<file path="config.mk">
export PLATFORM = asap7
export DESIGN_NAME = logic_gate_unit_flat
export DESIGN_NICKNAME = d
export VERILOG_FILES = /design/src/rtl/logic_gate_unit_if.sv /design/src/rtl/logic_gate_unit.sv /design/src/flat_wrapper.sv
export SDC_FILE = /design/constraint.sdc
export NUM_CORES = 1
export LEC_CHECK = 0
export BUFFER_PORTS_ARGS = -buffer_cell BUFx4_ASAP7_75t_R
export CAP_MARGIN = 20
export CORE_ASPECT_RATIO = 1.2
export CORE_UTILIZATION = 51
export CORNER = BC
export CTS_CLUSTER_DIAMETER = 5
export DETAILED_ROUTE_END_ITERATION = 8
export HOLD_SLACK_MARGIN = 8.0
export PLACE_DENSITY = 0.87
export SLEW_MARGIN = 10
export SYNTH_ARGS = -nofsm -noshare
export SYNTH_HDL_FRONTEND = slang
export SYNTH_SLANG_ARGS = --single-unit
</file>
<file path="constraint.sdc">
# times in ps, capacitances in fF
create_clock -name clk -period 150 [get_ports clk]
set_clock_uncertainty 5 [all_clocks]
set_input_delay 22.5 -clock clk [delete_from_list [all_inputs] [get_ports clk]]
set_output_delay 22.5 -clock clk [all_outputs]
set_load 2 [all_outputs]
</file>
<file path="src/rtl/logic_gate_unit_if.sv">
// Operand/result stream bundle for logic_gate_unit: operand beats flow in,
// results flow out, each side under its own valid/ready handshake.
interface logic_gate_unit_if #(
  parameter int WIDTH   = 8,
  parameter int ACC_LEN = 4
);
  localparam int CW = $clog2(ACC_LEN) + 1;

  // Handshake: a beat/result transfers on a rising edge where valid && ready;
  // once valid is raised the producer holds it and its payload until that edge.
  logic             in_valid;
  logic             in_ready;
  logic [WIDTH-1:0] a;
  logic [WIDTH-1:0] b;
  logic [2:0]       op;
  logic             acc_mode;
  logic             in_last;
  logic             out_valid;
  logic             out_ready;
  logic [WIDTH-1:0] y;
  logic [CW-1:0]    beat_cnt;

  modport master (
    output in_valid, a, b, op, acc_mode, in_last, out_ready,
    input  in_ready, out_valid, y, beat_cnt
  );

  modport slave (
    input  in_valid, a, b, op, acc_mode, in_last, out_ready,
    output in_ready, out_valid, y, beat_cnt
  );
endinterface

</file>
<file path="src/rtl/logic_gate_unit.sv">
// Registered bitwise logic unit: one of eight gate functions applied per beat
// or reduced across a group of up to ACC_LEN beats, inverted once at the output.
module logic_gate_unit #(
  parameter int WIDTH   = 8,
  parameter int ACC_LEN = 4
) (
  input  logic              clk,
  input  logic              rst,
  logic_gate_unit_if.slave  bus,
  output logic [1:0]        dbg_state,
  output logic              dbg_mode
);
  localparam int CW = $clog2(ACC_LEN) + 1;

  typedef enum logic [1:0] {
    IDLE  = 2'd0,
    ACCUM = 2'd1,
    OUT   = 2'd2
  } state_t;

  state_t           state_q, state_d;
  logic [WIDTH-1:0] acc_q, acc_d;
  logic [2:0]       op_q, op_d;
  logic             mode_q, mode_d;
  logic [CW-1:0]    cnt_q, cnt_d;

  logic accept;
  logic emit;
  logic open_grp;
  logic [CW-1:0] cnt_inc;

  function automatic logic [WIDTH-1:0] base_fn(input logic [1:0] sel,
                                               input logic [WIDTH-1:0] x,
                                               input logic [WIDTH-1:0] z);
    logic [WIDTH-1:0] r;
    case (sel)
      2'b00:   r = x & z;
      2'b01:   r = x | z;
      2'b10:   r = x ^ z;
      default: r = x;
    endcase
    return r;
  endfunction

  // Reduction folds the raw base value; inversion is applied only at y.
  function automatic logic [WIDTH-1:0] fold_fn(input logic [1:0] sel,
                                               input logic [WIDTH-1:0] acc,
                                               input logic [WIDTH-1:0] r);
    logic [WIDTH-1:0] f;
    case (sel)
      2'b00:   f = acc & r;
      2'b01:   f = acc | r;
      2'b10:   f = acc ^ r;
      default: f = r;
    endcase
    return f;
  endfunction

  assign bus.in_ready  = (state_q != OUT) || bus.out_ready;
  assign bus.out_valid = (state_q == OUT);
  assign bus.y         = op_q[2] ? ~acc_q : acc_q;
  assign bus.beat_cnt  = cnt_q;
  assign dbg_state     = state_q;
  assign dbg_mode      = mode_q;

  assign accept   = bus.in_valid && bus.in_ready;
  assign emit     = (state_q == OUT) && bus.out_ready;
  // A beat accepted in IDLE, or in OUT alongside the emit, starts a new result.
  assign open_grp = accept && (state_q != ACCUM);
  assign cnt_inc  = cnt_q + 1'b1;

  always_comb begin
    state_d = state_q;
    acc_d   = acc_q;
    op_d    = op_q;
    mode_d  = mode_q;
    cnt_d   = cnt_q;
    if (open_grp) begin
      acc_d  = base_fn(bus.op[1:0], bus.a, bus.b);
      op_d   = bus.op;
      mode_d = bus.acc_mode;
      if (bus.acc_mode) begin
        cnt_d   = CW'(1);
        state_d = (bus.in_last || (ACC_LEN == 1)) ? OUT : ACCUM;
      end else begin
        cnt_d   = '0;
        state_d = OUT;
      end
    end else if ((state_q == ACCUM) && accept) begin
      acc_d = fold_fn(op_q[1:0], acc_q, base_fn(op_q[1:0], bus.a, bus.b));
      cnt_d = cnt_inc;
      if (bus.in_last || (cnt_inc == CW'(ACC_LEN))) begin
        state_d = OUT;
      end
    end else if (emit) begin
      state_d = IDLE;
      cnt_d   = '0;
    end
  end

  always_ff @(posedge clk or posedge rst) begin
    if (rst) begin
      state_q <= IDLE;
      acc_q   <= '0;
      op_q    <= '0;
      mode_q  <= 1'b0;
      cnt_q   <= '0;
    end else begin
      state_q <= state_d;
      acc_q   <= acc_d;
      op_q    <= op_d;
      mode_q  <= mode_d;
      cnt_q   <= cnt_d;
    end
  end
endmodule

</file>
<file path="src/flat_wrapper.sv">
// flat-port wrapper written by rule: the top's interface ports become plain ports
module logic_gate_unit_flat 
#(
  parameter int WIDTH   = 8,
  parameter int ACC_LEN = 4
)
  (clk, rst, dbg_state, dbg_mode, bus_in_valid, bus_a, bus_b, bus_op, bus_acc_mode, bus_in_last, bus_out_ready, bus_in_ready, bus_out_valid, bus_y, bus_beat_cnt);
  logic_gate_unit_if #(.WIDTH(WIDTH), .ACC_LEN(ACC_LEN)) bus_i ();
  input  logic clk;
  input  logic rst;
  output logic [1:0] dbg_state;
  output logic dbg_mode;
  input wire logic [$bits(bus_i.in_valid)-1:0] bus_in_valid;
  input wire logic [$bits(bus_i.a)-1:0] bus_a;
  input wire logic [$bits(bus_i.b)-1:0] bus_b;
  input wire logic [$bits(bus_i.op)-1:0] bus_op;
  input wire logic [$bits(bus_i.acc_mode)-1:0] bus_acc_mode;
  input wire logic [$bits(bus_i.in_last)-1:0] bus_in_last;
  input wire logic [$bits(bus_i.out_ready)-1:0] bus_out_ready;
  output wire logic [$bits(bus_i.in_ready)-1:0] bus_in_ready;
  output wire logic [$bits(bus_i.out_valid)-1:0] bus_out_valid;
  output wire logic [$bits(bus_i.y)-1:0] bus_y;
  output wire logic [$bits(bus_i.beat_cnt)-1:0] bus_beat_cnt;
  assign bus_i.in_valid = bus_in_valid;
  assign bus_i.a = bus_a;
  assign bus_i.b = bus_b;
  assign bus_i.op = bus_op;
  assign bus_i.acc_mode = bus_acc_mode;
  assign bus_i.in_last = bus_in_last;
  assign bus_i.out_ready = bus_out_ready;
  assign bus_in_ready = bus_i.in_ready;
  assign bus_out_valid = bus_i.out_valid;
  assign bus_y = bus_i.y;
  assign bus_beat_cnt = bus_i.beat_cnt;
  logic_gate_unit #(.WIDTH(WIDTH), .ACC_LEN(ACC_LEN)) u_core (.clk(clk), .rst(rst), .bus(bus_i), .dbg_state(dbg_state), .dbg_mode(dbg_mode));
endmodule
</file>
# [Yosys cells after proc, flatten, opt, wreduce, memory -nomap -nowiden]
# Index checks and enable logic that the tools add are counted.
[op_classes] addsub=1 multipliers=0 div=0 magnitude_cmp=0 n_eq_ne=10 n_shift=0 muxes=18 n_bitwise=7 reduce_logical=11
[op_table] operator="$pmux 8 s3" n=3
[op_table] operator="$mux 8" n=5
[op_table] operator="$and 8x8->8" n=2
[op_table] operator="$or 8x8->8" n=2
[op_table] operator="$xor 8x8->8" n=2
[op_table] operator="$mux 2" n=6
[op_table] operator="$mux 3" n=3
[op_table] operator="$not 8->8" n=1
[op_table] operator="$eq 2x1->1 const B" n=3
[op_table] operator="$eq 2x2->1 const B" n=3
[op_table] operator="$logic_and 1x1->1" n=4
[op_table] operator="$logic_not 2->1" n=2
[op_table] operator="$add 3x1->3 const B" n=1
[op_table] operator="$eq 3x3->1 const B" n=1
[op_table] operator="$ne 3x2->1 const B" n=1
[op_table] operator="$reduce_bool 3->1" n=1
[op_table] operator="$logic_or 1x1->1" n=2
[op_table] operator="$ne 2x1->1 const B" n=1
[op_table] operator="$ne 2x2->1 const B" n=1
[op_table] operator="$reduce_and 2->1" n=1
[op_table] operator="$reduce_bool 2->1" n=1
[op_table] operator="$mux 1" n=1
[totals] ff_bits=17 latchBits=0 ramBits=0 mem_bits_ro=0 in_bits=25 word_cells=52 mem_count=0

# [Longest topological paths before layout]
# Gate-level depths: netlist of run 1.
[logic_depth] ltp_word=10 mapped_depth=7

# [Least setup slack after synthesis of run 1]
# No wires, ideal clock.
[synth_path] path_type="flip-flop to flip-flop" from="reg u_core.state_q[0], in the netlist u_core.dbg_state[0]" to="reg u_core.acc_q[4]" setup_time_ps=14.7 t_arrival_ps=151.0 required_ps=130.3 setup_slack_ps=-20.7 stages_incl_launch_ff=6 cell_sequence="DFFASRHQNx1 -> INVx3 -> AND2x2 -> BUFx2 -> OA211x2 -> OA31x2"
[synth_via] elab_chain_cells=5
[synth_rtl] element="from (decl)" line="logic_gate_unit.sv:21" rtl="state_t state_q, state_d;"
[synth_rtl] element="from (signal assigned)" line="logic_gate_unit.sv:109" rtl="state_q <= state_d;"
[synth_rtl] element="$ne 2x2->1" line="logic_gate_unit.sv:59" rtl="assign bus.in_ready = (state_q != OUT) || bus.out_ready;"
[synth_rtl] element="$logic_or 1x1->1" line="logic_gate_unit.sv:59"
[synth_rtl] element="$logic_and 1x1->1" line="logic_gate_unit.sv:66" rtl="assign accept = bus.in_valid && bus.in_ready;"
[synth_rtl] element="$logic_and 1x1->1, on equally long branches" line="logic_gate_unit.sv:69, logic_gate_unit.sv:89"
[synth_rtl] element="$mux 8 or $reduce_bool 2->1 (tied branches)"
[synth_rtl] element="to (signal assigned)" line="logic_gate_unit.sv:104" rtl="acc_q <= '0;"
[synth_rtl] element="to (signal assigned)" line="logic_gate_unit.sv:110" rtl="acc_q <= acc_d;"
[synth_rtl] element="to (decl)" line="logic_gate_unit.sv:22" rtl="logic [WIDTH-1:0] acc_q, acc_d;"
# Several ways; a longest one is shown, not always the timed one.
# A chain may end at the register's enable or synchronous reset.

# [Worst setup path after layout of run 1]
[layout_path] from="reg u_core.state_q[0], in the netlist u_core.dbg_state[0]" to="reg u_core.acc_q[0]"
# The elaborated chain is that of the path after synthesis.

==> results of run 1 <==
==> kinds of logic after synthesis <==
logic type	share of synthesized area
flops	0.238
compound gates	0.334
other cells	0.00161
buf+inv	0.109
simple gates	0.178
xor+xnor	0.101
fa+ha+maj	0.0387
==> Yosys cell counts, drive strengths merged (3+ instances only) <==
cell,number,area (um^2)
AND2,5,0.496
AND3,9,0.787
AO21,29,2.54
AO221,3,0.437
AO31,5,1.17
AO32,3,0.350
AOI21,5,0.583
BUF,16,1.69
DFFASRHQN,17,6.44
INV,26,1.27
MAJ,8,1.05
NAND2,16,1.40
NOR2,13,1.20
OA21,14,1.43
OA211,7,0.816
OA22,4,0.583
OAI21,8,0.933
OR2,3,0.262
OR3,8,0.700
XNOR2,9,1.46
XOR2,8,1.28
==> critical path, cell delays in order, from the launching register on <==
cell and delay (ps):
DFFASRHQNx1 51, INVx3 10, OR3x1 24, BUFx3 16, AND2x4 18, NOR2x1 11
AO31x2 18
==> sequential cells by signal (all words and copies together) (netlist names) <==
| register | cells |
|---|---|
| u_core.acc_q | 8 |
| u_core.bus.beat_cnt | 3 |
| u_core.dbg_mode | 1 |
| u_core.dbg_state | 2 |
| u_core.op_q | 3 |
==> power breakdown <==
part / switching, uW / leakage [uW] / internal [uW]
logic: 528 / 0.0208 / 791
clock network: 55.0 / 0.000359 / 72.0
registers: 48.0 / 0.00197 / 254
total: 631 / 0.0231 / 1120
==> through the flow <==
stage	setup TNS, ps	cells	utilization	setup WS [ps]
floorplan	-191	234	-	-18.9
global placement	-184	345	0.675	-16.2
detailed placement	-223	345	0.675	-19.4
CTS	-384	365	0.722	-16.8
global route	-493	367	0.728	-21.0
finish	-403	367	0.728	-19.1
==> what timing repair did <==
action / in CTS / in global routing
setup buffers: 14 / 2
hold buffers: 2 / 0
endpoints found under the setup margin: 31 / 30
pin swaps: 16 / 5
hold endpoints to repair: 2 / 0
resized for setup: 23 / 5
==> per-layer routing <==
| metal | vias up | track usage |
|---|---|---|
| M3 | 146 | 0.200 |
| M4 | 23 | 0.0104 |
| M7 | - | 0 |
| M5 | 0 | 0.0310 |
| M2 | 1248 | 0.170 |
| M1 | 906 | - |
| M6 | 0 | 0 |
==> path summary, 6_finish.rpt <==
| kind | slack (ps) | to | start | depth (start not counted) |
|---|---|---|---|---|
| max in group asynchronous | 112 | u_core.acc_q[4] | rst | 2 |
| worst max-delay path | -19 | u_core.acc_q[0] | u_core.dbg_state[0] | 6 |
| worst max register to register | -19 | u_core.acc_q[0] | u_core.dbg_state[0] | 6 |
| worst min-delay path | 10 | u_core.acc_q[1] | rst | 2 |
| min in group clk | 10 | u_core.dbg_state[0] | bus_in_last | 3 |
| worst min register to register | 46 | u_core.dbg_mode | u_core.dbg_mode | 2 |
==> area by class of cell <==
type                       instances  area (um^2)
multi-input combinational        158         17.9
clock buffer                       4        0.452
timing repair buffer              87         9.05
sequential                        17         6.44
fill                             245         14.1
tie                               17        0.744
tap                               58         1.69
inverter                          26         1.28
==> flow_summary.ini, run 1 <==
[sta]
min_period_over_period = 1.13
hold_slack_ps = 9.62
rsz0062_at_grt = yes
worst_slew_pin_slew_ps = 102
max_freq_ghz = 5.91
setup_viol_count_final = 28
fin_ws_ps = -19.1
drv_slew = 0
hold_viol_final = 0
maxSlewHeadroom = 0.681
period_needed_ps = 169

[drt]
num_vias = 2323
dr.max_layer_used = M5
routed_via_density = 6.33
dr_wl_m4_um = 46
totalWireLength_um = 594
drc = 0
wl_per_cell_um = 1.62
first_iter_violations = 23
wl_m2_um = 201
m3WireLength_um = 321
ant_nets = 0
drtPass1Iterations = 3

[clock_network]
cts_sinks = 17
clk_path_buf_depth = 2
clock_latency_ps = 33
h-tree-depth = 1
cts_tree = done
cts-root-buf = BUFx2
cts_buffers = 3
clk_pin_slew_worst_paths_ps = 22

[global_routing]
grt_pass1_wl_um = 971
grt.total_usage = 0.0859
grt_max_degree = 18
overflow = 0
grt_pass1_vias = 2280

[pwr]
power.total_uw = 1750
ir_drop_mv = 8.24
power_density_mw_per_mm2 = 46600
p_leak_uw = 0.0231

[worst_setup_path]
worst-setup-path-type = flip-flop to flip-flop
critPathCaptureType = flip-flop
start_kind = flip-flop
worst-path-max-fanout = 6
worst_ep_required_time_ps = 166
cp_data_arrival_time_ps = 185

[place]
placed_cell_area_um2 = 34.8
gp_congestion = 0.532
dpl.hpwl_um = 474
portBuffers = 40

[cells_and_area]
areaGrowthSynthToFinish_pct = 38.3
fin_nets = 335
diodes = 0
layout_common_cells = BUFx3, AO21x1, BUFx4
final_layout_size_suffix_gt1_frac = 0.524
design_area_um2 = 37.5
final_common_cell = BUFx3

[synth]
synthCells = 218
ys_ff_latch = 17
async_reset_ff_frac = 1.00
synthDistinctLibCells = 32
ys_seq_area_frac = 0.238
syn_avg_cell_area_um2 = 0.124
syn-cell-area_um2 = 27.1
yosysWarnings = 1
synth_ff_type = DFFASRHQNx1

[floorplanning]
die_y_um = 9.99
io_pins = 41
fp-row-count = 29
coreArea_um2 = 51.6
die_area_um2 = 86.5
initial_utilization = 0.526
die_w_um = 8.66

[flow_run]
maxCapViolations = 0

[worst_hold_path]
hold_class = input port to async pin

[outcome]
violations = negative setup slack
outcome = complete, but fails checks
(Power assumes the default switching activity.)
==> run 2: changes to the inputs <==
- CELL_PAD_IN_SITES_DETAIL_PLACEMENT: not set -> 0
- CELL_PAD_IN_SITES_GLOBAL_PLACEMENT: not set -> 1
- CORE_UTILIZATION: 51 -> 40
- PLACE_DENSITY: 0.87 -> 0.88
==> run 2 against run 1 <==
The run still ends with negative setup slack unresolved. Register-to-register slack worse by 4 ps. Clock power about the same. Cell count up 2.2%. Routed wire length down 5.7%. Critical path type unchanged. Largest cell class unchanged.
==> flow_summary.ini, run 2 (synthesized netlist as in run 1, its figures left out) <==
[drt]
drtPass1Iterations = 4
drc = 0
ant_nets = 0
num_vias = 2241
wl_per_cell_um = 1.49
first_iter_violations = 54
totalWireLength_um = 560
routed_via_density = 5.98

[worst_setup_path]
critPathBufInv = 2
worst_ep_required_time_ps = 166
path_depth = 6
cp_data_arrival_time_ps = 189
r2r_cells = 6
critPathCaptureType = flip-flop
r2r_start = u_core.dbg_state[0]
worst-setup-path-type = flip-flop to flip-flop
worst-path-max-fanout = 8
worstReg2RegEnd = u_core.acc_q[5]
slowest_stage = DFFASRHQNx1
start_kind = flip-flop
reg2reg_slack_ps = -23
critPathTopFamily = flip-flops
worstPathCellList = INVx3, OR3x1, BUFx3, AND2x4, NOR2x1, AO31x2
max_stage_delay_ps = 57

[sta]
setup_viol_count_final = 29
drv_slew = 0
tns_ps = -478
hold_viol_final = 0
fin_ws_ps = -23.4
min_period_over_period = 1.16
max_freq_ghz = 5.77
maxSlewHeadroom = 0.678
worst_slew_pin_slew_ps = 103
rsz0062_at_grt = yes
period_needed_ps = 173

[cells_and_area]
final_common_cell = BUFx3
final_layout_size_suffix_gt1_frac = 0.521
design_area_um2 = 37.7
utilization = 0.567
stdcell_count = 375
largest_reg_flops = 8
diodes = 0
fill_cells = 378
fin_nets = 335
areaGrowthSynthToFinish_pct = 38.8
largest-register = u_core.acc_q
layout_common_cells = BUFx3, AO21x1, BUFx4

[floorplanning]
fp-row-count = 33
die_area_um2 = 105
die_y_um = 11.0
die_w_um = 9.52
io_pins = 41
coreArea_um2 = 66.4
initial_utilization = 0.409

[place]
dpl.hpwl_um = 461
dp.cells = 352
post-place-ws_ps = -14.3
gp_congestion = 0.533
placed_cell_area_um2 = 34.8
portBuffers = 40

[flow_run]
maxCapViolations = 0

[clock_network]
cts_tree = done
clock_latency_ps = 33
cts-root-buf = BUFx2
cts_sinks = 17
clk_path_buf_depth = 2
h-tree-depth = 1
cts_buffers = 3
clk_pin_slew_worst_paths_ps = 23

[global_routing]
grt_pass1_wl_um = 943
overflow = 0
grt_pass1_vias = 2129
grt.total_usage = 0.0676
grt_max_degree = 18

[worst_hold_path]
hold_class = input port to async pin

[pwr]
power_density_mw_per_mm2 = 46000
p_leak_uw = 0.0230
ir_drop_mv = 8.01

[outcome]
violations = negative setup slack
outcome = complete, but fails checks
[run 2: cell count changes in the layout (fill, tap and decap cells not counted)]
cell	before	now
BUFx3	37	40
BUFx4	29	28
BUFx6f	17	15
NOR2x1	10	11
NOR2x2	3	2
OR2x2	3	2
OR2x6	0	1
[run 2: stage by stage]
stage / total power, uW / hold WS, ps
finish: 1730 / 8.85
global route: 1790 / 10.1
CTS: 1730 / 9.15
detailed placement: 1420 / 39.5
global placement: 1410 / 39.5
floorplan: 1070 / 22.0
[run 2: timing repair]
item | in CTS | in global routing
setup endpoints to repair | 30 | 31
pin swaps | 9 | 4
endpoints found under the hold margin | 2 | 0
hold buffers | 2 | 0
cloned | 1 | 0
setup buffers | 14 | 2
resized for setup | 29 | 2
[run 2: final cells by class]
type	instances	area [um^2]	area share
Multi-Input combinational cell	158	17.9	0.475
Timing Repair Buffer	87	8.92	0.237
Sequential cell	17	6.44	0.171
Tap cell	66	1.92	0.0511
Inverter	26	1.28	0.0341
Tie cell	17	0.744	0.0197
Clock buffer	4	0.452	0.0120
[run 2: worst max path at each step]
stage / to / startpoint / slack (ps)
floorplan: u_core.acc_q[6] / u_core.dbg_state[0] / -19
CTS: bus_in_ready / u_core.dbg_state[0] / -22
global placement: u_core.acc_q[7] / u_core.dbg_state[1] / -13
global route: u_core.acc_q[5] / u_core.dbg_state[0] / -26
detailed placement: u_core.acc_q[7] / u_core.dbg_state[0] / -14
finish: u_core.acc_q[5] / u_core.dbg_state[0] / -23
[run 2: power by group]
group          switching [uW]  leakage [uW]  internal, uW
logic                     508        0.0207           788
clock network            55.4      0.000359          72.0
registers                56.4       0.00197           254
[run 2: metal layers]
| metal | vias to the layer above | track usage | share of wire | wire [um] |
|---|---|---|---|---|
| M7 | - | 0 | 0 | 0 |
| M6 | 0 | 0 | 0 | 0 |
| M5 | 0 | 0.0248 | 0.038 | 21 |
| M4 | 22 | 0.0111 | 0.077 | 43 |
| M3 | 107 | 0.143 | 0.51 | 284 |
| M2 | 1205 | 0.149 | 0.38 | 211 |
| M1 | 907 | - | - | - |
==> run 3: changes to the inputs <==
- ABC_AREA: not set -> 1
- CTS_CLUSTER_SIZE: not set -> 10
==> run 3 against run 2 <==
The run still ends with negative setup slack unresolved. First-iteration DRC count shrank 20%. Non-clock buffer count up 23. Combinational power up 42%. Flip-flop and latch count is the same. Fmax decreased by 9.5%. Die area increased by 11%. Largest cell class unchanged.
==> flow_summary.ini, run 3 <==
[outcome]
outcome = complete, but fails checks
violations = negative setup slack

[floorplanning]
initial_utilization = 0.409
io_pins = 41
die_area_um2 = 116
coreArea_um2 = 75.0
fp-row-count = 35
die_y_um = 11.6
die_w_um = 10.0

[clock_network]
cts_buffers = 3
cts_tree = done
clk_pin_slew_worst_paths_ps = 27
h-tree-depth = 1
clk_path_buf_depth = 2
clock_latency_ps = 35
cts_sinks = 17
cts-root-buf = BUFx2

[synth]
synth_top_area_frac = 0.210
async_reset_ff_frac = 1.00
syn_avg_cell_area_um2 = 0.117
synthCells = 263
yosysTopAreaCell = DFFASRHQNx1
yosysWarnings = 1
synthDistinctLibCells = 27
synth_common_cells = NAND2x1, AOI21x1, INVx1
synth.most_common_cell = NAND2x1
synth_ff_type = DFFASRHQNx1
ys_seq_area_frac = 0.210
synth.top_cells.by_area = DFFASRHQNx1, AOI21x1, NAND2x1, OAI21x1, XOR2x2
syn-cell-area_um2 = 30.7
ys_ff_latch = 17

[worst_setup_path]
slowest_stage = DFFASRHQNx1
critPathBufInv = 2
worst_ep_required_time_ps = 167
critPathCaptureType = flip-flop
worstPathCellList = BUFx6f, INVx6, AO21x1, AND2x2, OAI21x1, AOI21x1, XOR2x2, AOI21x1, OAI21x1
critPathTopFamily = compound AO/OA/AOI/OAI gates
worst-setup-path-type = flip-flop to flip-flop
cp_data_arrival_time_ps = 209
reg2reg_slack_ps = -41
max_stage_delay_ps = 47
start_kind = flip-flop
worst-path-max-fanout = 6

[drt]
first_iter_violations = 43
ant_nets = 0
routed_via_density = 5.85
totalWireLength_um = 681
drtPass1Iterations = 4
drc = 0
dr_wl_m4_um = 48
num_vias = 2657
wl_per_cell_um = 1.50
wl_m2_um = 234
m3WireLength_um = 376

[sta]
min_period_over_period = 1.28
setup_viol_count_final = 28
rsz0062_at_grt = yes
hold_viol_final = 0
period_needed_ps = 191
max_freq_ghz = 5.22
worst_slew_pin_slew_ps = 120
drv_slew = 0
maxSlewHeadroom = 0.626
fin_ws_ps = -41.4
tns_ps = -717

[cells_and_area]
fill_cells = 392
areaGrowthSynthToFinish_pct = 45.8
largest-register = u_core.acc_q
final_layout_size_suffix_gt1_frac = 0.443
largest_reg_flops = 8
diodes = 0
final_common_cell = BUFx3
layout_common_cells = BUFx3, NAND2x1, AOI21x1
design_area_um2 = 44.8
fin_nets = 410

[place]
portBuffers = 40
dpl.hpwl_um = 534
placed_cell_area_um2 = 41.1
gp_congestion = 0.548

[pwr]
p_leak_uw = 0.0274
power_density_mw_per_mm2 = 51600
power.total_uw = 2310
ir_drop_mv = 10.6

[global_routing]
grt_pass1_wl_um = 1150
grt_pass1_vias = 2646
overflow = 0
grt_max_degree = 18
grt.total_usage = 0.0756

[flow_run]
maxCapViolations = 0

[worst_hold_path]
hold_class = input port to flip-flop
-- run 3: changes by cell type in the layout (fill, tap and decap cells not counted), moves of 9 or more --
cell and change:
AOI21x1 +31, NAND2x1 +22, OAI21x1 +19, BUFx3 +14, BUFx6f +11, AND3x1 -9
NOR2x1 +9, XOR2x2 +9
-- run 3: cells by family (layout without fill, tap and decap cells) --
family	after synthesis	count (layout)	synth area share
DFF	17	17	0.210
other	1	17	0.00142
buffers and inverters	47	152	0.101
xor gates and xnor gates	18	18	0.0945
AOI/OAI and AO/OA	103	103	0.367
and+or+nand+nor	77	77	0.227
-- run 3: layout make-up --
type	instances	area, um^2	area share
clock buffer	4	0.452	0.0101
inverter	37	1.95	0.0436
multi-input combinational	198	21.5	0.481
sequential	17	6.44	0.144
tap	70	2.04	0.0456
tie	17	0.744	0.0166
timing repair buffer	110	11.5	0.257
timing repair inverter	1	0.102	0.00228
-- run 3: worst min-delay path: stages --
cell	delay, ps
BUFx2	10
BUFx4	17
AO21x1	15
-- run 3: power by group --
group          internal [uW]  switching [uW]
Sequential               263            68.8
Combinational            990             849
Clock                   72.4            65.1
-- run 3: repair_timing --
item                                    CTS  global route
hold buffers                              3             0
cloned                                    1             0
resized for setup                        51             3
hold endpoints to repair                  4             0
pin swaps                                22            13
endpoints found under the setup margin   30            30
setup buffers                            12             3
-- run 3: worst paths after layout --
kind                                             start                      to  cells past startpoint
worst max-delay path                    u_core.op_q[0]         u_core.acc_q[5]                      9
worst min-delay path                         bus_op[2]          u_core.op_q[2]                      3
worst max register to register          u_core.op_q[0]         u_core.acc_q[5]                      9
worst min register to register  u_core.bus.beat_cnt[2]  u_core.bus.beat_cnt[2]                      2
max in group asynchronous                          rst     u_core.dbg_state[0]                      2
min in group asynchronous                          rst          u_core.op_q[2]                      2
-- run 3: per-layer routing --
metal / GRT usage / vias up / share of wire
M5: 0.0195 / 0 / 0.032
M7: 0 / - / 0
M2: 0.151 / 1446 / 0.34
M6: 0 / 0 / 0
M1: - / 1080 / -
M4: 0.0144 / 26 / 0.070
M3: 0.176 / 105 / 0.55
-- run 3: through the flow --
step | utilization | setup slack [ps] | hold slack [ps] | instances
2_1_floorplan | - | -50.5 | 20.4 | 279
3_3_place_gp | 0.548 | -44.1 | 38.5 | 431
3_5_place_dp | 0.548 | -47.1 | 38.4 | 431
4_1_cts | 0.592 | -37.9 | 10.2 | 451
5_1_grt | 0.597 | -45.5 | 9.69 | 454
6_report | 0.597 | -41.4 | 11.0 | 454
